### config.mk
export PLATFORM = ihp-sg13g2
export DESIGN_NAME = word_serializer
export DESIGN_NICKNAME = d
export VERILOG_FILES = /design/src/rtl/word_serializer.sv
export SDC_FILE = /design/constraint.sdc
export NUM_CORES = 1
export LEC_CHECK = 0
export BUFFER_PORTS_ARGS = -buffer_cell sg13g2_buf_2
export CAP_MARGIN = 20
export CORE_ASPECT_RATIO = 0.75
export CORE_MARGIN = 22
export CORE_UTILIZATION = 30
export DETAILED_ROUTE_END_ITERATION = 16
export SLEW_MARGIN = 10
export SYNTH_ARGS = -nofsm -noshare
export SYNTH_HDL_FRONTEND = slang
export SYNTH_SLANG_ARGS = --single-unit
export TNS_END_PERCENT = 1
### constraint.sdc
create_clock -name clk -period 1.1 [get_ports clk]
set_input_delay 0.165 -clock clk [delete_from_list [all_inputs] [get_ports clk]]
set_output_delay 0.165 -clock clk [all_outputs]
set_load 0.01 [all_outputs]
### src/rtl/word_serializer.sv
// Parallel-to-serial converter: a 2-entry input FIFO feeds a shift register that
// emits one bit per ready/valid transfer, with ser_last marking the final bit of each word.
//
// state | meaning
// IDLE  | no word in the shifter; loads the FIFO head as soon as one is buffered
// SHIFT | presenting shift register bits; counter tracks the current bit index
module word_serializer #(
    parameter int WIDTH     = 4,
    parameter bit MSB_FIRST = 1'b0
) (
    input  logic             clk,
    input  logic             reset,
    input  logic [WIDTH-1:0] in_data,
    input  logic             in_valid,
    output logic             in_ready,
    output logic             ser_out,
    output logic             ser_valid,
    output logic             ser_last,
    input  logic             ser_ready,
    output logic             busy
);

    localparam int CW = $clog2(WIDTH);

    typedef enum logic {
        IDLE  = 1'b0,
        SHIFT = 1'b1
    } state_t;

    state_t           state_q;
    logic [WIDTH-1:0] fifo_q [2];
    logic             wr_ptr_q;
    logic             rd_ptr_q;
    logic [1:0]       count_q;
    logic [1:0]       count_d;
    logic [WIDTH-1:0] sr_q;
    logic [CW-1:0]    cnt_q;
    logic             live_q;

    logic push;
    logic pop;
    logic xfer;
    logic word_end;

    // live_q keeps in_ready low until the first edge after reset release
    assign in_ready  = live_q && (count_q != 2'd2);
    assign ser_valid = (state_q == SHIFT);
    assign ser_last  = (state_q == SHIFT) && (cnt_q == CW'(WIDTH - 1));
    assign ser_out   = MSB_FIRST ? sr_q[WIDTH-1] : sr_q[0];
    assign busy      = (state_q == SHIFT) || (count_q != 2'd0);

    assign push     = in_valid && in_ready;
    assign xfer     = ser_valid && ser_ready;
    assign word_end = xfer && ser_last;
    assign pop      = (count_q != 2'd0) && ((state_q == IDLE) || word_end);

    always_comb begin
        count_d = count_q + {1'b0, push} - {1'b0, pop};
    end

    always_ff @(posedge clk or negedge reset) begin
        if (!reset) begin
            state_q   <= IDLE;
            fifo_q[0] <= '0;
            fifo_q[1] <= '0;
            wr_ptr_q  <= 1'b0;
            rd_ptr_q  <= 1'b0;
            count_q   <= 2'd0;
            sr_q      <= '0;
            cnt_q     <= '0;
            live_q    <= 1'b0;
        end else begin
            live_q  <= 1'b1;
            count_q <= count_d;
            if (push) begin
                fifo_q[wr_ptr_q] <= in_data;
                wr_ptr_q         <= ~wr_ptr_q;
            end
            if (pop) begin
                rd_ptr_q <= ~rd_ptr_q;
            end

            case (state_q)
                IDLE: begin
                    if (pop) begin
                        sr_q    <= fifo_q[rd_ptr_q];
                        cnt_q   <= '0;
                        state_q <= SHIFT;
                    end
                end
                SHIFT: begin
                    if (word_end) begin
                        // Chain straight into the next buffered word with no idle bubble
                        cnt_q <= '0;
                        if (pop) begin
                            sr_q <= fifo_q[rd_ptr_q];
                        end else begin
                            sr_q    <= '0;
                            state_q <= IDLE;
                        end
                    end else if (xfer) begin
                        sr_q  <= MSB_FIRST ? {sr_q[WIDTH-2:0], 1'b0}
                                           : {1'b0, sr_q[WIDTH-1:1]};
                        cnt_q <= cnt_q + CW'(1);
                    end
                end
                default: state_q <= IDLE;
            endcase
        end
    end

endmodule

==> impl_metrics.ini, run 1 <==
[run_status]
status = completed

[cells_and_area]
layout-drive-gt1-share_pct = 21.4
design_area_um2 = 1880
final_util_pct = 36.2
areaGrowthSynthToFinish_pct = 12.5
final_cell_mix = dfrbpq_1 (20), mux2_1 (13), buf_2 (12)
antenna_cells = 0
final_cells = 103
nFillCells = 325
nets = 113
final_common_cell = dfrbpq_1

[die]
taps = 0
die_y_um = 109
io_pins = 13
core_um2 = 5200
dieArea_um2 = 14200
row_count = 16
dieWidth_um = 130
start_util_pct = 32.2

[clock_network]
cts_tree = built
hold_buffers = 0
cts_resized = 0
cts_setup_buffers = 0
clk_latency_ns = 0.19
cts_buffer_depth = 2
cts_inserted_buffers = 5
cts_sinks = 20
htree_levels = 2
cts-root-buf = buf_4
clk_pin_slew_ns = 0.04

[worst_hold_path]
holdPathEnd = cnt_q[0]$_DFFE_PN0P_
hold_class = in -> reg
hold_start = ser_ready
holdPathStages = 3

[logic_synthesis]
synthMuxAreaShare_pct = 14.1
synth-seq-area-share_pct = 58.6
synthCells = 82
synth_ff_type = dfrbpq_1
synth_compound_area_share_pct = 10.7
synth_comb_area_leader = multiplexers
ys_types = 18
synth_seq_cells = 20
yosys_warnings = 1
syn_avg_cell_area_um2 = 20.4
synthSimpleGateAreaFrac_pct = 12.3
mappedNetlistNets = 90
netlist_area_um2 = 1670
synth_xor_area_share_pct = 1.74

[setup_path]
cp.arrival_ns = 0.83
critPathMostFrequentCell = nor2b_1
crit_fanout = 6
path_cells = nor2b_1, nor2b_1, buf_2
crit_path_end_kind = output pin
critPathMaxStageDelay_ns = 0.24
rrSetupSlack_ns = 0.14
timing.rr.end = fifo_q[6]$_DFFE_PN0P_
worstReg2RegStart = count_q[0]$_DFF_PN0_
crit_path_top_delay_cell = dfrbpq_1
worstRegToRegCells = 3
start_kind = flip-flop
path_class = reg -> out
required_ns = 0.94

[route]
routedWlPerCell_um = 26.3
route.detailed.drc = 0
routed_wl_um = 2710
num_vias = 645
firstDrtPassIters = 4
via_per_inst = 6.26
ant_nets = 0
drtIter0Drc = 34

[timing]
timing_max_transition_violations_final = 0
finalSetupTns_ns = 0
drv_fanout = 0
rsz0062_at_grt = false
min_period_over_period_pct = 90.4
tightest_slew_ns = 0.233
hold_violations = 0
fin_skew_ns = 0.00432
finalSetupViolations = 0
relSlewSlack_pct = 90.7
fin_crit_ns = 0.995
fmax_mhz = 1010

[placement]
globalplace.congestion = 0.502
hpwl_um = 2130
numPortBuffers = 12
place_area_um2 = 1810
dp_cells = 98

[power]
power_leakage_nw = 217
design_power_total_mw = 2.51
ir_drop_uv = 5590
powerDensity_nw_per_um2 = 1330

[global_routing]
grt_pass1_vias = 698
grt_overflow_total = 0
grt_usage_pct = 2.83
grt_antenna_before_repair = 0
grt_pass1_wl_um = 4380
grt_max_degree = 9

[run]
drv_cap = 0
-- flip-flops by register name, summed over array words and instances (netlist names) --
name       count
fifo_q         8
sr_q           4
cnt_q          2
count_q        2
live_q         1
rd_ptr_q       1
ser_valid      1
wr_ptr_q       1
-- power by group --
group / switching [mW] / internal [mW] / total [mW]
Sequential: 0.168 / 1.43 / 1.60
Combinational: 0.272 / 0.320 / 0.592
Clock: 0.155 / 0.167 / 0.322
Total: 0.595 / 1.92 / 2.51
-- worst max path at each step --
stage                            endpoint            startpoint  cells after the start  slack (ns)
floorplan           fifo_q[0]$_DFFE_PN0P_  count_q[1]$_DFF_PN0_                      4        0.27
global placement    fifo_q[3]$_DFFE_PN0P_  count_q[1]$_DFF_PN0_                      4        0.18
detailed placement  fifo_q[3]$_DFFE_PN0P_  count_q[1]$_DFF_PN0_                      4        0.14
CTS                              in_ready  count_q[1]$_DFF_PN0_                      3        0.08
global route                     in_ready  count_q[1]$_DFF_PN0_                      3        0.02
finish                           in_ready  count_q[1]$_DFF_PN0_                      3        0.11
-- synth_stat cells (2+ instances only) --
| cell type | number | share of area (%) |
|---|---|---|
| a21oi_1 | 6 | 3.3 |
| a221oi_1 | 3 | 2.6 |
| and2_1 | 2 | 1.1 |
| dfrbpq_1 | 20 | 59 |
| inv_1 | 5 | 1.6 |
| mux2_1 | 13 | 14 |
| nand2_1 | 7 | 3.0 |
| nand2_2 | 2 | 1.3 |
| nand3_1 | 2 | 1.1 |
| nor2_1 | 3 | 1.3 |
| nor2b_1 | 2 | 1.1 |
| nor3_2 | 2 | 2.0 |
| o21ai_1 | 9 | 4.9 |
| xor2_1 | 2 | 1.7 |
-- worst max-delay path, delay by kind of cell, from the launching register on --
| family | cells | cell delay (ns) |
|---|---|---|
| flops | 1 | 0.24 |
| simple gates | 2 | 0.31 |
| buf+inv | 1 | 0.09 |
-- stage by stage --
stage          worst slack, ns  hold slack [ns]
3_3_place_gp             0.185            0.281
4_1_cts                 0.0849            0.169
3_5_place_dp             0.142            0.281
5_1_grt                 0.0225            0.178
2_1_floorplan            0.268            0.262
6_report                 0.105            0.176
-- area by class of cell --
class | instances | area [um2] | share of cell area [%]
Sequential cell | 20 | 980 | 52.1
Multi-Input combinational cell | 55 | 650 | 34.5
Timing Repair Buffer | 17 | 145 | 7.71
Clock buffer | 5 | 72.6 | 3.86
Inverter | 5 | 27.2 | 1.45
Tie cell | 1 | 7.26 | 0.386
-- metal layers --
metal / wire [um] / vias up / track usage, %
Metal3: 1240 / 10 / 4.78
Metal1: - / 345 / -
Metal2: 1420 / 290 / 6.70
Metal4: 47 / 0 / 0.0971
Metal5: 0 / - / 0
-- kinds of logic after synthesis --
| logic type | Yosys count |
|---|---|
| flops | 20 |
| simple gates | 22 |
| compound gates | 18 |
| other cells | 1 |
| xor+xnor | 2 |
| buf+inv | 6 |
| mux | 13 |
(Power assumes the default switching activity.)
==> run 2: changes to the inputs <==
--- a/config.mk
+++ b/config.mk
@@ -8,9 +8,11 @@
 export BUFFER_PORTS_ARGS = -buffer_cell sg13g2_buf_2
 export CAP_MARGIN = 20
 export CORE_ASPECT_RATIO = 0.75
-export CORE_MARGIN = 22
+export CORE_MARGIN = 25
 export CORE_UTILIZATION = 30
+export CTS_BUF_LIST = sg13g2_buf_16
 export DETAILED_ROUTE_END_ITERATION = 16
+export SKIP_LAST_GASP = 1
 export SLEW_MARGIN = 10
 export SYNTH_ARGS = -nofsm -noshare
 export SYNTH_HDL_FRONTEND = slang
==> impl_metrics.ini, run 2 (synthesized netlist as in run 1, its figures left out) <==
[power]
p_comb_share_pct = 18.5
power.share.clock_pct = 29.0
power_leakage_nw = 210
power_frac_seq_pct = 52.5
p_int_mw = 2.41
powerDensity_nw_per_um2 = 1500
switching_share_pct = 20.9
ir_drop_uv = 6370
switching_power_uw = 638
design_power_total_mw = 3.05

[setup_path]
worstRegToRegCells = 6
cp.arrival_ns = 0.94
start_kind = flip-flop
worstReg2RegStart = count_q[0]$_DFF_PN0_
required_ns = 1.11
path_class = reg -> reg
crit_path_end_kind = flip-flop
crit_start = count_q[0]$_DFF_PN0_
crit_fanout = 8
critPathMaxStageDelay_ns = 0.22
rrSetupSlack_ns = 0.17
setup.worst_path.end = sr_q[2]$_DFFE_PN0P_
timing.rr.end = sr_q[2]$_DFFE_PN0P_
path_cells = nor3_2, inv_1, o21ai_1, buf_1, a221oi_1, a21oi_1
crit_path_top_delay_cell = dfrbpq_1

[clock_network]
cts-root-buf = buf_16
clk_pin_slew_ns = 0.02
cts_sinks = 20
cts_tree = built
cts_setup_buffers = 0
cts_resized = 0
cts_inserted_buffers = 5
cts_buffer_depth = 2
clk_latency_ns = 0.13
hold_buffers = 0
htree_levels = 2

[placement]
globalplace.congestion = 0.484
numPortBuffers = 12
pre_cts_ws_ns = 0.165
hpwl_um = 1970

[timing]
relSlewSlack_pct = 91.6
fmax_mhz = 1070
timing_max_transition_violations_final = 0
hold_violations = 0
min_period_over_period_pct = 84.6
fin_skew_ns = 0.00210
fin_crit_ns = 0.931
drv_fanout = 0
tightest_slew_ns = 0.212
finalSetupTns_ns = 0
finalSetupViolations = 0
finalWorstSetupSlack_ns = 0.169
rsz0062_at_grt = false

[cells_and_area]
final_cell_mix = dfrbpq_1 (20), mux2_1 (13), buf_2 (12)
nets = 112
areaGrowthSynthToFinish_pct = 21.3
antenna_cells = 0
multiInputGateArea_um2 = 650
largest_reg_flops = 8
reg.largest.list = fifo_q x8, sr_q x4
seq_area_um2 = 980
final_common_cell = dfrbpq_1
top_register = fifo_q
layout-drive-gt1-share_pct = 21.6
nFillCells = 320

[route]
route.detailed.drc = 0
firstDrtPassIters = 4
drtIter0Drc = 34
routed_wl_um = 2550
ant_nets = 0
via_per_inst = 6.29
num_vias = 642
routedWlPerCell_um = 25.0

[die]
die_y_um = 115
core_um2 = 5170
taps = 0
io_pins = 13
dieArea_um2 = 15600
row_count = 16
dieWidth_um = 136
start_util_pct = 32.4

[run]
drv_cap = 0

[global_routing]
grt_usage_pct = 2.62
grt_antenna_before_repair = 0
grt_max_degree = 9
grt_pass1_wl_um = 4190
grt_overflow_total = 0
grt_pass1_vias = 690

[worst_hold_path]
hold_class = in -> reg
hold_start = in_data[0]

[run_status]
status = completed
run 2: cell types whose count changed in the layout (fill, tap and decap cells not counted):
cell | before | now
buf_1 | 5 | 4
buf_16 | 0 | 5
buf_4 | 5 | 0
run 2: per-stage QoR:
step / instance area, um2 / instances / utilization, % / hold WS, ns
after floorplan: 1670 / 82 / - / 0.262
after global placement: 1800 / 97 / 34.9 / 0.275
after detailed placement: 1800 / 97 / 34.9 / 0.280
after CTS: 2030 / 102 / 39.3 / 0.226
after global routing: 2030 / 102 / 39.3 / 0.232
final: 2030 / 102 / 39.3 / 0.233
run 2: worst min path at each step:
| stage | endpoint | slack, ns | depth (start not counted) |
|---|---|---|---|
| 3_3_place_gp | sr_q[3]$_DFFE_PN0P_ | 0.27 | 2 |
| 3_5_place_dp | sr_q[3]$_DFFE_PN0P_ | 0.28 | 2 |
| 5_1_grt | fifo_q[4]$_DFFE_PN0P_ | 0.23 | 2 |
| 2_1_floorplan | cnt_q[0]$_DFFE_PN0P_ | 0.26 | 0 |
| 6_report | fifo_q[4]$_DFFE_PN0P_ | 0.23 | 2 |
| 4_1_cts | fifo_q[1]$_DFFE_PN0P_ | 0.23 | 2 |
run 2: final cells by class:
class,count,area share (%)
inverter,5,1.34
tie,1,0.358
timing repair buffer,16,6.80
clock buffer,5,11.2
sequential,20,48.3
multi-input combinational,55,32.0
run 2: worst max-delay path, delay by kind of cell (launching register included):
kind | cells | cell delay (ns)
DFF | 1 | 0.22
and+or+nand+nor | 1 | 0.13
AOI/OAI and AO/OA | 3 | 0.21
buffers and inverters | 2 | 0.25
run 2: power by group through the flow:
stage | sequential, mW | clock, mW | combinational (mW)
after floorplan | 1.57 | 0 | 0.429
after global placement | 1.61 | 0 | 0.561
after detailed placement | 1.62 | 0 | 0.570
after CTS | 1.61 | 0.901 | 0.575
after global routing | 1.64 | 0.932 | 0.642
final | 1.60 | 0.885 | 0.566
run 2: routing by layer:
layer	track usage, %	routed length [um]	up-vias
Metal5	0	0	-
Metal4	0	27	0
Metal1	-	-	341
Metal2	4.98	1000	292
Metal3	5.43	1520	9
==> run 3: changes to the inputs <==
==> constraint.sdc (replaced) <==
create_clock -name clk -period 0.8 [get_ports clk]
set_input_delay 0.12 -clock clk [delete_from_list [all_inputs] [get_ports clk]]
set_output_delay 0.12 -clock clk [all_outputs]
set_load 0.01 [all_outputs]
==> impl_metrics.ini, run 3 (synthesized netlist as in run 1, its figures left out) <==
[power]
power.share.clock_pct = 27.9
power_leakage_nw = 199
switching_power_uw = 956
powerDensity_nw_per_um2 = 2010
p_comb_share_pct = 22.5
p_int_mw = 3.43
power_frac_seq_pct = 49.6
switching_share_pct = 21.8
ir_drop_uv = 5320

[route]
route.detailed.drc = 0
dr_wl_metal4_um = 20
routed_wl_um = 2870
routedWlPerCell_um = 23.9
drt-metal2-wl_um = 1320
via_per_inst = 5.76
num_vias = 691
dr_wl_metal3_um = 1530
drtIter0Drc = 50
ant_nets = 0
firstDrtPassIters = 2

[run_status]
status = finished, violations left
violations = negative setup slack

[clock_network]
clk_latency_ns = 0.13
cts_sinks = 20
cts-root-buf = buf_16
hold_buffers = 0
clk_pin_slew_ns = 0.02
cts_buffer_depth = 2
cts_tree = built
cts_inserted_buffers = 5
htree_levels = 2

[cells_and_area]
final_util_pct = 42.3
antenna_cells = 0
areaGrowthSynthToFinish_pct = 30.8
final_common_cell = buf_1
layout-drive-gt1-share_pct = 24.2
nets = 130
top_register = fifo_q
reg.largest.list = fifo_q x8, sr_q x4
final_cell_mix = buf_1 (19), dfrbpq_1 (18), buf_2 (14)
largest_reg_flops = 8

[die]
taps = 0
row_count = 16
io_pins = 13
dieWidth_um = 136
die_y_um = 115
start_util_pct = 32.4
dieArea_um2 = 15600
core_um2 = 5170

[setup_path]
path_class = reg -> reg
start_kind = flip-flop
crit_fanout = 8
timing.rr.end = sr_q[1]$_DFFE_PN0P_
required_ns = 0.81
worstRegToRegCells = 6
crit_start = ser_valid$_DFF_PN0_
crit_path_end_kind = flip-flop
rrSetupSlack_ns = -0.05
cp.arrival_ns = 0.86
worstReg2RegStart = ser_valid$_DFF_PN0_
setup.worst_path.end = sr_q[1]$_DFFE_PN0P_

[timing]
finalSetupViolations = 9
fin_crit_ns = 0.850
timing_max_transition_violations_final = 0
fin_skew_ns = 0.00178
rsz0062_at_grt = true
relSlewSlack_pct = 92.4
finalSetupTns_ns = -0.235
drv_fanout = 0
tightest_slew_ns = 0.191
finalWorstSetupSlack_ns = -0.0504
min_period_over_period_pct = 106
fmax_mhz = 1180
hold_violations = 0

[placement]
globalplace.congestion = 0.484
hpwl_um = 2210
numPortBuffers = 12

[global_routing]
grt_usage_pct = 2.90
grt_pass1_vias = 782
grt_overflow_total = 0
grt_pass1_wl_um = 4680
grt_max_degree = 9
grt_antenna_before_repair = 0

[worst_hold_path]
hold_class = in -> reg

[run]
drv_cap = 0
## run 3: cell count changes in the layout (fill, tap and decap cells not counted), sizes merged
cell / before / now
buf: 21 / 39
## run 3: area by class of cell
| type | instances | area (um2) |
|---|---|---|
| clock buffer | 5 | 227 |
| fill | 328 | 2980 |
| inverter | 5 | 27.2 |
| multi-input combinational | 55 | 655 |
| sequential | 20 | 983 |
| tie | 1 | 7.26 |
| timing repair buffer | 34 | 288 |
## run 3: power groups by stage
stage,logic (mW),registers [mW],clock network [mW]
after detailed placement,0.950,2.19,0
after global placement,0.925,2.17,0
after CTS,0.995,2.19,1.24
after global routing,1.09,2.23,1.29
final,0.986,2.18,1.22
after floorplan,0.595,2.17,0
## run 3: metal layers
layer	track usage, %	vias to the layer above	part of all wire, %
Metal1	-	378	-
Metal2	5.76	307	46
Metal3	5.71	6	53
Metal4	0.0910	0	0.70
Metal5	0	-	0
## run 3: repair_timing
action	CTS	global route
pin swaps	2	2
endpoints found under the setup margin	17	19
setup buffers	2	0
gates resized for setup	3	0
## run 3: worst min path at each step
stage / slack, ns / depth (start not counted) / endpoint / start
after floorplan: 0.22 / 0 / cnt_q[0]$_DFFE_PN0P_ / reset
after global placement: 0.28 / 2 / sr_q[3]$_DFFE_PN0P_ / sr_q[3]$_DFFE_PN0P_
after detailed placement: 0.28 / 2 / sr_q[0]$_DFFE_PN0P_ / sr_q[0]$_DFFE_PN0P_
after CTS: 0.18 / 2 / fifo_q[7]$_DFFE_PN0P_ / in_data[3]
after global routing: 0.18 / 2 / fifo_q[6]$_DFFE_PN0P_ / in_data[2]
final: 0.19 / 2 / fifo_q[6]$_DFFE_PN0P_ / in_data[2]
## run 3: metrics by stage
| step | power [mW] | worst slack [ns] | area [um2] | cells | hold WS (ns) |
|---|---|---|---|---|---|
| after CTS | 4.42 | -0.0590 | 2190 | 120 | 0.178 |
| after floorplan | 2.76 | -0.00769 | 1680 | 82 | 0.217 |
| after global routing | 4.61 | -0.143 | 2190 | 120 | 0.182 |
| after detailed placement | 3.14 | -0.0758 | 1940 | 113 | 0.284 |
| final | 4.39 | -0.0504 | 2190 | 120 | 0.185 |
| after global placement | 3.10 | -0.0299 | 1940 | 113 | 0.278 |
## run 3: critical path, stage by stage, from the launching register on
cell and delay (ns):
dfrbpq_2 0.20, nor3_2 0.11, inv_1 0.06, o21ai_1 0.09
buf_8 0.14, a221oi_1 0.05, a21oi_1 0.08
